==> src/rtl/store_buffer_if.sv <==
// Store-buffer bus bundle: pipeline store/load side plus the mem_control write port.
// The slave modport belongs to the buffer; the master modport drives the buffer's inputs.
interface store_buffer_if;
  // Pipeline store port
  logic        st_valid_i;
  logic        st_ready_o;
  logic [1:0]  st_acc_i;
  logic [31:0] st_addr_i;
  logic [31:0] st_data_i;
  logic        st_misalign_o;
  // Pipeline load hazard port
  logic        ld_valid_i;
  logic [31:0] ld_addr_i;
  logic        ld_stall_o;
  // mem_control write port
  logic        wr_en_o;
  logic [1:0]  acc_w_o;
  logic [31:0] addr_w_o;
  logic [31:0] data_w_o;
  logic        wr_ready_i;
  // Fence support
  logic        empty_o;

  modport slave (
    input  st_valid_i, st_acc_i, st_addr_i, st_data_i, ld_valid_i, ld_addr_i, wr_ready_i,
    output st_ready_o, st_misalign_o, ld_stall_o, wr_en_o, acc_w_o, addr_w_o, data_w_o, empty_o
  );

  modport master (
    output st_valid_i, st_acc_i, st_addr_i, st_data_i, ld_valid_i, ld_addr_i, wr_ready_i,
    input  st_ready_o, st_misalign_o, ld_stall_o, wr_en_o, acc_w_o, addr_w_o, data_w_o, empty_o
  );
endinterface

==> src/rtl/store_buffer.sv <==
// Store queue between the load/store stage and mem_control. Accepts one store per cycle,
// drains in FIFO order through a two-cycle issue/commit handshake, and stalls loads that
// overlap a pending store word or that collide with a write occupying the memory port.
// Optional feature macro: STBUF_LOAD_PRIORITY_EN (loads get the memory port first).
module store_buffer #(
  parameter int unsigned DEPTH = 4
) (
  input logic           clk_i,
  input logic           rstn_i,
  store_buffer_if.slave bus
);

  localparam int unsigned PtrW = $clog2(DEPTH);
  localparam int unsigned CntW = PtrW + 1;
  localparam logic [CntW-1:0] Full = CntW'(DEPTH);

  localparam logic [1:0] MemAccessByte     = 2'b00;
  localparam logic [1:0] MemAccessHalfword = 2'b01;
  localparam logic [1:0] MemAccessWord     = 2'b10;

  typedef enum logic {StIdle, StCommit} state_e;

  state_e          state_q, state_d;
  logic [PtrW-1:0] wr_ptr_q, wr_ptr_d;
  logic [PtrW-1:0] rd_ptr_q, rd_ptr_d;
  logic [CntW-1:0] count_q, count_d;
  logic            misalign_q, misalign_d;

  logic [1:0]  acc_mem  [DEPTH];
  logic [31:0] addr_mem [DEPTH];
  logic [31:0] data_mem [DEPTH];

  logic             aligned;
  logic             push;
  logic             pop;
  logic             issue;
  logic             hit;
  logic             busy;
  logic             drain_ok;
  logic [DEPTH-1:0] entry_valid;

  // Only the word index of a load matters for the overlap check.
  logic unused_ld_lsb;
  assign unused_ld_lsb = ^bus.ld_addr_i[1:0];

  // Natural-alignment check on the incoming store.
  always_comb begin
    aligned = 1'b1;
    case (bus.st_acc_i)
      MemAccessHalfword: aligned = ~bus.st_addr_i[0];
      MemAccessWord:     aligned = (bus.st_addr_i[1:0] == 2'b00);
      default:           aligned = 1'b1;
    endcase
  end

  assign bus.st_ready_o = (count_q != Full);
  assign push           = bus.st_valid_i & bus.st_ready_o & aligned;

  // An entry is live when its distance from the head (mod DEPTH) is below count.
  always_comb begin
    entry_valid = '0;
    for (int i = 0; i < DEPTH; i++) begin
      entry_valid[i] = ({1'b0, PtrW'(i) - rd_ptr_q}) < count_q;
    end
  end

  // Word-granular overlap of the load against every live entry, head included.
  always_comb begin
    hit = 1'b0;
    for (int i = 0; i < DEPTH; i++) begin
      if (entry_valid[i] && (addr_mem[i][31:2] == bus.ld_addr_i[31:2])) begin
        hit = 1'b1;
      end
    end
    hit = hit & bus.ld_valid_i;
  end

`ifdef STBUF_LOAD_PRIORITY_EN
  // Yield the port to a load unless it is blocked by a hit anyway or the queue is full.
  assign drain_ok = ~bus.ld_valid_i | hit | (count_q == Full);
`else
  assign drain_ok = 1'b1;
`endif

  // Issue/commit sequencing towards mem_control.
  always_comb begin
    state_d = state_q;
    issue   = 1'b0;
    pop     = 1'b0;
    unique case (state_q)
      StIdle: begin
        if ((count_q != '0) && bus.wr_ready_i && drain_ok) begin
          issue   = 1'b1;
          state_d = StCommit;
        end
      end
      StCommit: begin
        pop     = 1'b1;
        state_d = StIdle;
      end
      default: state_d = StIdle;
    endcase
  end

  // Write port shows the head entry whenever one exists; zero when empty.
  always_comb begin
    bus.wr_en_o  = issue;
    bus.acc_w_o  = '0;
    bus.addr_w_o = '0;
    bus.data_w_o = '0;
    if (count_q != '0) begin
      bus.acc_w_o  = acc_mem[rd_ptr_q];
      bus.addr_w_o = addr_mem[rd_ptr_q];
      bus.data_w_o = data_mem[rd_ptr_q];
    end
  end

  assign busy           = (state_q == StCommit) | (issue & bus.wr_ready_i);
  assign bus.ld_stall_o = bus.ld_valid_i & (hit | busy);
  assign bus.empty_o    = (count_q == '0) && (state_q == StIdle);
  assign bus.st_misalign_o = misalign_q;

  // Pointer, occupancy and misalign-pulse next state.
  always_comb begin
    wr_ptr_d   = push ? wr_ptr_q + 1'b1 : wr_ptr_q;
    rd_ptr_d   = pop ? rd_ptr_q + 1'b1 : rd_ptr_q;
    count_d    = count_q;
    misalign_d = bus.st_valid_i & bus.st_ready_o & ~aligned;
    unique case ({push, pop})
      2'b10:   count_d = count_q + 1'b1;
      2'b01:   count_d = count_q - 1'b1;
      default: count_d = count_q;
    endcase
  end

  // Control state register.
  always_ff @(posedge clk_i or negedge rstn_i) begin
    if (!rstn_i) begin
      state_q    <= StIdle;
      wr_ptr_q   <= '0;
      rd_ptr_q   <= '0;
      count_q    <= '0;
      misalign_q <= 1'b0;
    end else begin
      state_q    <= state_d;
      wr_ptr_q   <= wr_ptr_d;
      rd_ptr_q   <= rd_ptr_d;
      count_q    <= count_d;
      misalign_q <= misalign_d;
    end
  end

  // Entry storage; contents are only observed through live entries, so no reset needed.
  always_ff @(posedge clk_i) begin
    if (push) begin
      acc_mem[wr_ptr_q]  <= bus.st_acc_i;
      addr_mem[wr_ptr_q] <= bus.st_addr_i;
      data_mem[wr_ptr_q] <= bus.st_data_i;
    end
  end

endmodule

==> src/flat_wrapper.sv <==
// flat-port wrapper written by rule: the top's interface ports become plain ports
module store_buffer_flat 
#(
  parameter int unsigned DEPTH = 4
)
  (clk_i, rstn_i, bus_st_valid_i, bus_st_acc_i, bus_st_addr_i, bus_st_data_i, bus_ld_valid_i, bus_ld_addr_i, bus_wr_ready_i, bus_st_ready_o, bus_st_misalign_o, bus_ld_stall_o, bus_wr_en_o, bus_acc_w_o, bus_addr_w_o, bus_data_w_o, bus_empty_o);
  store_buffer_if bus_i ();
  input logic clk_i;
  input logic rstn_i;
  input wire logic [$bits(bus_i.st_valid_i)-1:0] bus_st_valid_i;
  input wire logic [$bits(bus_i.st_acc_i)-1:0] bus_st_acc_i;
  input wire logic [$bits(bus_i.st_addr_i)-1:0] bus_st_addr_i;
  input wire logic [$bits(bus_i.st_data_i)-1:0] bus_st_data_i;
  input wire logic [$bits(bus_i.ld_valid_i)-1:0] bus_ld_valid_i;
  input wire logic [$bits(bus_i.ld_addr_i)-1:0] bus_ld_addr_i;
  input wire logic [$bits(bus_i.wr_ready_i)-1:0] bus_wr_ready_i;
  output wire logic [$bits(bus_i.st_ready_o)-1:0] bus_st_ready_o;
  output wire logic [$bits(bus_i.st_misalign_o)-1:0] bus_st_misalign_o;
  output wire logic [$bits(bus_i.ld_stall_o)-1:0] bus_ld_stall_o;
  output wire logic [$bits(bus_i.wr_en_o)-1:0] bus_wr_en_o;
  output wire logic [$bits(bus_i.acc_w_o)-1:0] bus_acc_w_o;
  output wire logic [$bits(bus_i.addr_w_o)-1:0] bus_addr_w_o;
  output wire logic [$bits(bus_i.data_w_o)-1:0] bus_data_w_o;
  output wire logic [$bits(bus_i.empty_o)-1:0] bus_empty_o;
  assign bus_i.st_valid_i = bus_st_valid_i;
  assign bus_i.st_acc_i = bus_st_acc_i;
  assign bus_i.st_addr_i = bus_st_addr_i;
  assign bus_i.st_data_i = bus_st_data_i;
  assign bus_i.ld_valid_i = bus_ld_valid_i;
  assign bus_i.ld_addr_i = bus_ld_addr_i;
  assign bus_i.wr_ready_i = bus_wr_ready_i;
  assign bus_st_ready_o = bus_i.st_ready_o;
  assign bus_st_misalign_o = bus_i.st_misalign_o;
  assign bus_ld_stall_o = bus_i.ld_stall_o;
  assign bus_wr_en_o = bus_i.wr_en_o;
  assign bus_acc_w_o = bus_i.acc_w_o;
  assign bus_addr_w_o = bus_i.addr_w_o;
  assign bus_data_w_o = bus_i.data_w_o;
  assign bus_empty_o = bus_i.empty_o;
  store_buffer #(.DEPTH(DEPTH)) u_core (.clk_i(clk_i), .rstn_i(rstn_i), .bus(bus_i));
endmodule
==> config.mk <==
export PLATFORM = asap7
export DESIGN_NAME = store_buffer_flat
export DESIGN_NICKNAME = d
export VERILOG_FILES = /design/src/rtl/store_buffer_if.sv /design/src/rtl/store_buffer.sv /design/src/flat_wrapper.sv
export SDC_FILE = /design/constraint.sdc
export NUM_CORES = 1
export LEC_CHECK = 0
export ABC_AREA = 0
export BUFFER_PORTS_ARGS = -buffer_cell BUFx2_ASAP7_75t_R
export CAP_MARGIN = 5
export CORE_UTILIZATION = 60
export CORNER = TC
export CTS_CLUSTER_DIAMETER = 30
export DETAILED_ROUTE_END_ITERATION = 8
export PLACE_DENSITY = 0.88
export RECOVER_POWER = 25
export SLEW_MARGIN = 20
export SYNTH_ARGS = -nofsm -noshare
export SYNTH_HDL_FRONTEND = slang
export SYNTH_SLANG_ARGS = --single-unit
export TNS_END_PERCENT = 5
==> constraint.sdc <==
# times in ps, capacitances in fF
create_clock -name clk_i -period 702 [get_ports clk_i]
set_input_delay 70.2 -clock clk_i [delete_from_list [all_inputs] [get_ports clk_i]]
set_output_delay 70.2 -clock clk_i [all_outputs]
set_load 0.5 [all_outputs]
==> results of run 1 <==
==> state kept, by name, summed over array words and instances (netlist names) <==
signal,cells
u_core.acc_mem,8
u_core.state_q,1
u_core.count_q,3
u_core.wr_ptr_q,2
u_core.addr_mem,128
u_core.rd_ptr_q,2
u_core.bus.st_misalign_o,1
u_core.data_mem,128
==> kinds of logic after synthesis <==
group / share of synthesized area
AOI/OAI and AO/OA: 0.233
xor gates and xnor gates: 0.0938
adders and majority gates: 0.00127
buffers and inverters: 0.0842
DFF: 0.389
other: 0.000211
and+or+nand+nor: 0.199
==> area by class of cell <==
class	instances	area, um2
Clock buffer	60	8.59
Clock inverter	2	0.146
Fill cell	1590	111
Inverter	141	6.18
Multi-Input combinational cell	1064	109
Sequential cell	273	80.4
Tap cell	136	3.97
Tie cell	9	0.394
Timing Repair Buffer	255	20.1
==> report_power, final <==
part | switching, uW | total, uW | internal, uW
Combinational | 602 | 1460 | 858
Sequential | 209 | 1100 | 890
Clock | 169 | 393 | 224
Total | 980 | 2950 | 1970
==> placed cells by master (no fill, tap or decap), types with 3 or more instances in the layout <==
master / n
DFFHQNx1: 264
BUFx2: 253
AO21x1: 225
NOR2x1: 200
NAND2x1: 141
INVx1: 140
OA211x2: 134
XOR2x2: 115
OA21x2: 74
AND2x2: 67
AO21x2: 40
BUFx8: 29
AND4x1: 23
AND5x1: 11
BUFx4f: 11
AND3x1: 9
BUFx3: 9
DFFASRHQNx1: 9
TIEHIx1: 9
XNOR2x2: 6
BUFx4: 5
BUFx24: 4
BUFx10: 4
OR2x2: 3
OAI21x1: 3
==> metal layers <==
layer | vias to the layer above | GRT usage
M3 | 983 | 0.246
M1 | 5628 | -
M5 | 2 | 0.0344
M6 | 0 | 0
M7 | - | 0
M2 | 7773 | 0.282
M4 | 161 | 0.0340
==> per-stage QoR <==
stage,instances,cell area [um2]
after floorplan,1602,207
after global placement,1809,214
after detailed placement,1809,214
after CTS,1922,226
after global routing,1940,229
final,1940,229
==> worst max path at each step <==
stage | to | slack (ps)
global route | bus_ld_stall_o | 137
floorplan | bus_ld_stall_o | 371
detailed placement | u_core.data_mem[3][2] | 259
finish | bus_ld_stall_o | 150
CTS | bus_ld_stall_o | 190
global placement | u_core.data_mem[3][4] | 269
==> worst register-to-register path, delay by kind of cell (launching register included) <==
kind	cells	stage delay [ps]
buffers and inverters	3	214
AND/OR/NAND/NOR	4	130
AO/OA/AOI/OAI	2	49
flip-flops	1	91
==> metrics, run 1 <==
FFs w/ async S/R, synth 0.0330; yosys warns 1; maximum clock rate 1810 MHz; vias per cell roughly 7.5; setup bufs post-CTS 0; worst endpoint required time roughly 630 ps; Worst-Skew Late Latency 94 ps; post-route ant nets 0; CP Launch Type flip-flop; Setup TNS 0 ps; IO Pins about 170; CP Launch Point u_core.rd_ptr_q[1]; most frequent CP cell BUFx2; M4 Routed Length 573 um; CP Cell Sequence BUFx2 -> NAND2x1 -> OA21x2 -> OAI21x1 -> AND5x1 -> AO33x2 -> OA31x2 -> BUFx2; Worst Tran Pin Value ~280 ps; M2 WL ~1600 um; CP delay by family, top buffers and inverters; DR WL/cell between 2 and 2.5 um; status finished, final reports clean; Leak Pwr approximately 0.19 uW; top post-synthesis cells by area DFFHQNx1 37%, AO21x1 9.5%, XOR2x2 8.9%; share of layout cells above drive strength 1 0.424; die height between 20 and 25 um; via count 14.5k; CP Depth 8; first-pass GRT wire length between 6000 and 7000 um; clock buffer depth 3; Root Buffer BUFx4; Initial Utilization 0.608; max-slew violations 0; worst r2r src u_core.count_q[1]; Resize count post-CTS 0; nets roughly 1.9k; crit-path max cell delay between 100 and 150 ps; Crit Path Max Fanout between 70 and 80; Synth cell types 34; Post-CTS Hold Buffers 51; worst IR drop on VDD between 4 and 5 mV; Syn Inst Count ~1.6k; worst hold margin approximately 4.7 ps; clock-pin slew on the worst setup and hold paths around 15 ps; clock skew 6.64 ps; Hold Vio Cnt, Final 0; DRC Markers 0; total CTS buffers 34; Period minus WS final about 550 ps; Max-Cap Viols 0; gr usage total 0.122; R2R cell count 9; vias in the first global route 13.2k; Core Rows 68; commonest cells in the netlist 264 x DFFHQNx1, 225 x AO21x1, 200 x NOR2x1; fin crit share 0.786; largest net degree at the start of global routing between 100 and 150; die width between 20 and 25 um; wire length on M3 2120 um; final core utilization 0.673; leading area contributor after synthesis DFFHQNx1; hold path depth 2; mapped cell area just over 200 um2; DR pass1 iterations 4; post-synth top area share 0.372; Total Wirelength approximately 4400 um; Yosys reg bits about 270; power per cell area between 10000 and 15000 nW/um2; Slew headroom 0.129; Port Buffer Count between 150 and 200; Synth Area per Inst about 0.13 um2; Hold EP u_core.addr_mem[2][27]; Reg2Reg Setup Slack between 200 and 250 ps; CP Class flip-flop to primary output; core area between 300 and 400 um2; hpwl dp 2870 um; drt initial violations between 400 and 500; number of antenna repair diodes 0; Seq/Total Area, Yosys 0.389; number of buffers and inverters on the critical path 2; Die ar. approximately 420 um2; terminus of the critical flop-to-flop path u_core.data_mem[0][2]; Final Power slightly below 3000 uW; grt ovf 0; top layer in use M6; Setup WS post-layout between 150 and 200 ps; CP Capture Type primary output; Synth Flop Type DFFHQNx1; TritonCTS clock tree done; top-count cell post-synth DFFHQNx1; Hold Path Origin bus_st_addr_i[27]; area grow syn2layout 10.6%; Setup WS pre-CTS between 200 and 300 ps; GP Congestion 0.595; slowest CP cell BUFx2; crit path DAT around 480 ps; RSZ-0062 raised after global routing no; H-tree Lvls 2; Setup-failing EPs final 0; Worst Hold Class primary input to flip-flop; TritonCTS Sinks around 270
(Power assumes the default switching activity.)
==> inputs of run 2 (changes only) <==
--- a/config.mk
+++ b/config.mk
@@ -8,11 +8,11 @@
 export ABC_AREA = 0
 export BUFFER_PORTS_ARGS = -buffer_cell BUFx2_ASAP7_75t_R
 export CAP_MARGIN = 5
-export CORE_UTILIZATION = 60
+export CORE_UTILIZATION = 54
 export CORNER = TC
 export CTS_CLUSTER_DIAMETER = 30
 export DETAILED_ROUTE_END_ITERATION = 8
-export PLACE_DENSITY = 0.88
+export PLACE_DENSITY = 0.84
 export RECOVER_POWER = 25
 export SLEW_MARGIN = 20
 export SYNTH_ARGS = -nofsm -noshare
==> constraint.sdc (replaced) <==
# times in ps, capacitances in fF
create_clock -name clk_i -period 450 [get_ports clk_i]
set_input_delay 45 -clock clk_i [delete_from_list [all_inputs] [get_ports clk_i]]
set_output_delay 45 -clock clk_i [all_outputs]
set_load 0.5 [all_outputs]
==> metrics, run 2 (synthesis gave the netlist of run 1 again) <==
Register Area 80.4 um2 (unchanged); wire length on M3 2330 um (+10%); DR pass1 iterations 6 (+2); vias in the first global route 13.7k (+3.4%); share of layout cells above drive strength 1 0.471 (+0.0473); footprint of the multi-input gates 110 um2 (+0.87%); post-route ant nets 0 (unchanged); Worst Hold Class primary input to flip-flop; CP Launch Type flip-flop; number of antenna repair diodes 0 (unchanged); Crit Path Max Fanout 116 (+61%); Worst Tran Pin Value 282 ps (+3.20 ps); Total Wirelength 4760 um (+7.5%); clock skew 7.98 ps (+1.34 ps); DRC Markers 0 (unchanged); maximum clock rate 2250 MHz; power per cell area 19400 nW/um2 (+50%); commonest cells after routing, fill and taps aside 379 x BUFx2, 264 x DFFHQNx1, 225 x AO21x1; fin crit share 0.988; drt initial violations 257 (-40%); vias per cell 7.28 (-2.9%); DR WL/cell 2.29 um (+0.37%); via count 15.1k (+4.0%); Setup TNS 0 ps (unchanged); total CTS buffers 35 (+2.9%); Die ar. 465 um2 (+10%); Port Buffer Count 171 (unchanged); TritonCTS clock tree done; Worst-Skew Late Latency 98 ps (+4 ps); biggest regs u_core.addr_mem x128, u_core.data_mem x128, u_core.acc_mem x8; clock-pin slew on the worst setup and hold paths 15 ps (about the same); hpwl dp 2940 um (+2.6%); IO Pins 174 (unchanged); area grow syn2layout 15.9%; nets 2016 (+7.2%); Slew headroom 0.119 (-0.00999); M2 WL 1620 um (+3.7%); fillers 1704 (+7.2%); Initial Utilization 0.546 (-0.0624); gr usage total 0.119 (-0.00354); TritonCTS Sinks 273 (unchanged); Leak Pwr 0.198 uW (+5.6%); commonest non-fill, non-tap cell in the layout BUFx2; Cells after DPL 1820 (+0.61%); clock buffer depth 3 (unchanged); worst hold margin 7.18 ps (+2.48 ps); Max-Cap Viols 0 (unchanged); M4 Routed Length 645 um (+13%); first-pass GRT wire length 7030 um (+3.8%); die width 21.6 um (+4.9%); CP Capture Type primary output; Period minus WS final ~440 ps; Setup-failing EPs final 0 (unchanged); worst endpoint required time 405 ps (-227 ps); largest net degree at the start of global routing 148 (+2.8%); CP Class flip-flop to primary output; core area 379 um2 (+11%); Hold Vio Cnt, Final 0 (unchanged); GP Congestion 0.582 (-2.2%); Core Rows 72 (+5.9%); final core utilization 0.632 (-0.0401); RSZ-0062 raised after global routing yes; grt ovf 0 (unchanged); crit path DAT 399 ps (-82 ps); Root Buffer BUFx4; die height 21.6 um (+4.9%); worst IR drop on VDD 7.57 mV (+74%); Final Power 4650 uW (+58%); status finished, final reports clean; max-slew violations 0 (unchanged); Final Non-Filler Cells 2077 (+7.1%); H-tree Lvls 2 (unchanged)
## run 2: changes by cell type in the layout (fill, tap and decap cells not counted), moves of 2 or more
| cell | delta |
|---|---|
| BUFx10 | -4 |
| BUFx16f | +2 |
| BUFx2 | +126 |
| BUFx3 | -2 |
| BUFx4f | -6 |
| BUFx6f | +10 |
| BUFx8 | +3 |
| NAND2x1 | -16 |
| NAND2x2 | +16 |
## run 2: worst paths after layout
| path | cells after the start | endpoint | startpoint | slack [ps] |
|---|---|---|---|---|
| worst min-delay path | 4 | u_core.addr_mem[1][30] | bus_st_addr_i[30] | 7 |
| min in group asynchronous | 5 | u_core.wr_ptr_q[1] | rstn_i | 9 |
| max in group asynchronous | 5 | u_core.count_q[2] | rstn_i | 421 |
| worst max-delay path | 6 | bus_addr_w_o[4] | u_core.rd_ptr_q[0] | 6 |
| worst max register to register | 7 | u_core.data_mem[0][4] | u_core.count_q[1] | 30 |
| worst min register to register | 2 | u_core.data_mem[1][9] | u_core.data_mem[1][9] | 65 |
## run 2: worst max-delay path: stages, from the launching register on
cell and delay [ps]:
DFFASRHQNx1 60, BUFx6f 26, BUFx8 49, NAND2x1 41, OA211x2 33, OA21x2 24
BUFx2 18
## run 2: power breakdown
group          internal, uW  switching, uW  total [uW]  leakage (uW)
Clock                   325            259         584        0.0105
Combinational          1370            970        2340         0.125
Sequential             1390            336        1730        0.0622
Total                  3090           1560        4650         0.198
## run 2: through the flow
step / worst slack, ps / area, um2
after floorplan: 148 / 207
after global placement: 92.4 / 215
after detailed placement: 88.6 / 215
after CTS: 5.82 / 235
after global routing: -4.40 / 240
final: 5.57 / 240
## run 2: cell type report
type,count,area share
multi-input cells,1064,0.459
flip-flops and latches,273,0.335
repair buffers,389,0.127
clock buffers,55,0.0331
inverters,141,0.0258
well taps,144,0.0175
tie cells,9,0.00164
clock inverters,2,0.000608
## run 2: routing by layer
layer / global-route usage / part of all wire / up-vias
M6: 0 / 0.00042 / 0
M1: - / - / 5892
M4: 0.0399 / 0.14 / 140
M7: 0 / 0 / -
M5: 0.0284 / 0.033 / 2
M3: 0.244 / 0.49 / 1095
M2: 0.267 / 0.34 / 7995
## run 2: repair_timing
item                                    4_1_cts  5_1_grt
gates resized for setup                       0       17
hold buffers                                161       34
pin swaps                                     0       16
hold endpoints to repair                    276       37
cloned                                        0        2
setup buffers                                 2        0
endpoints found under the setup margin       17       27
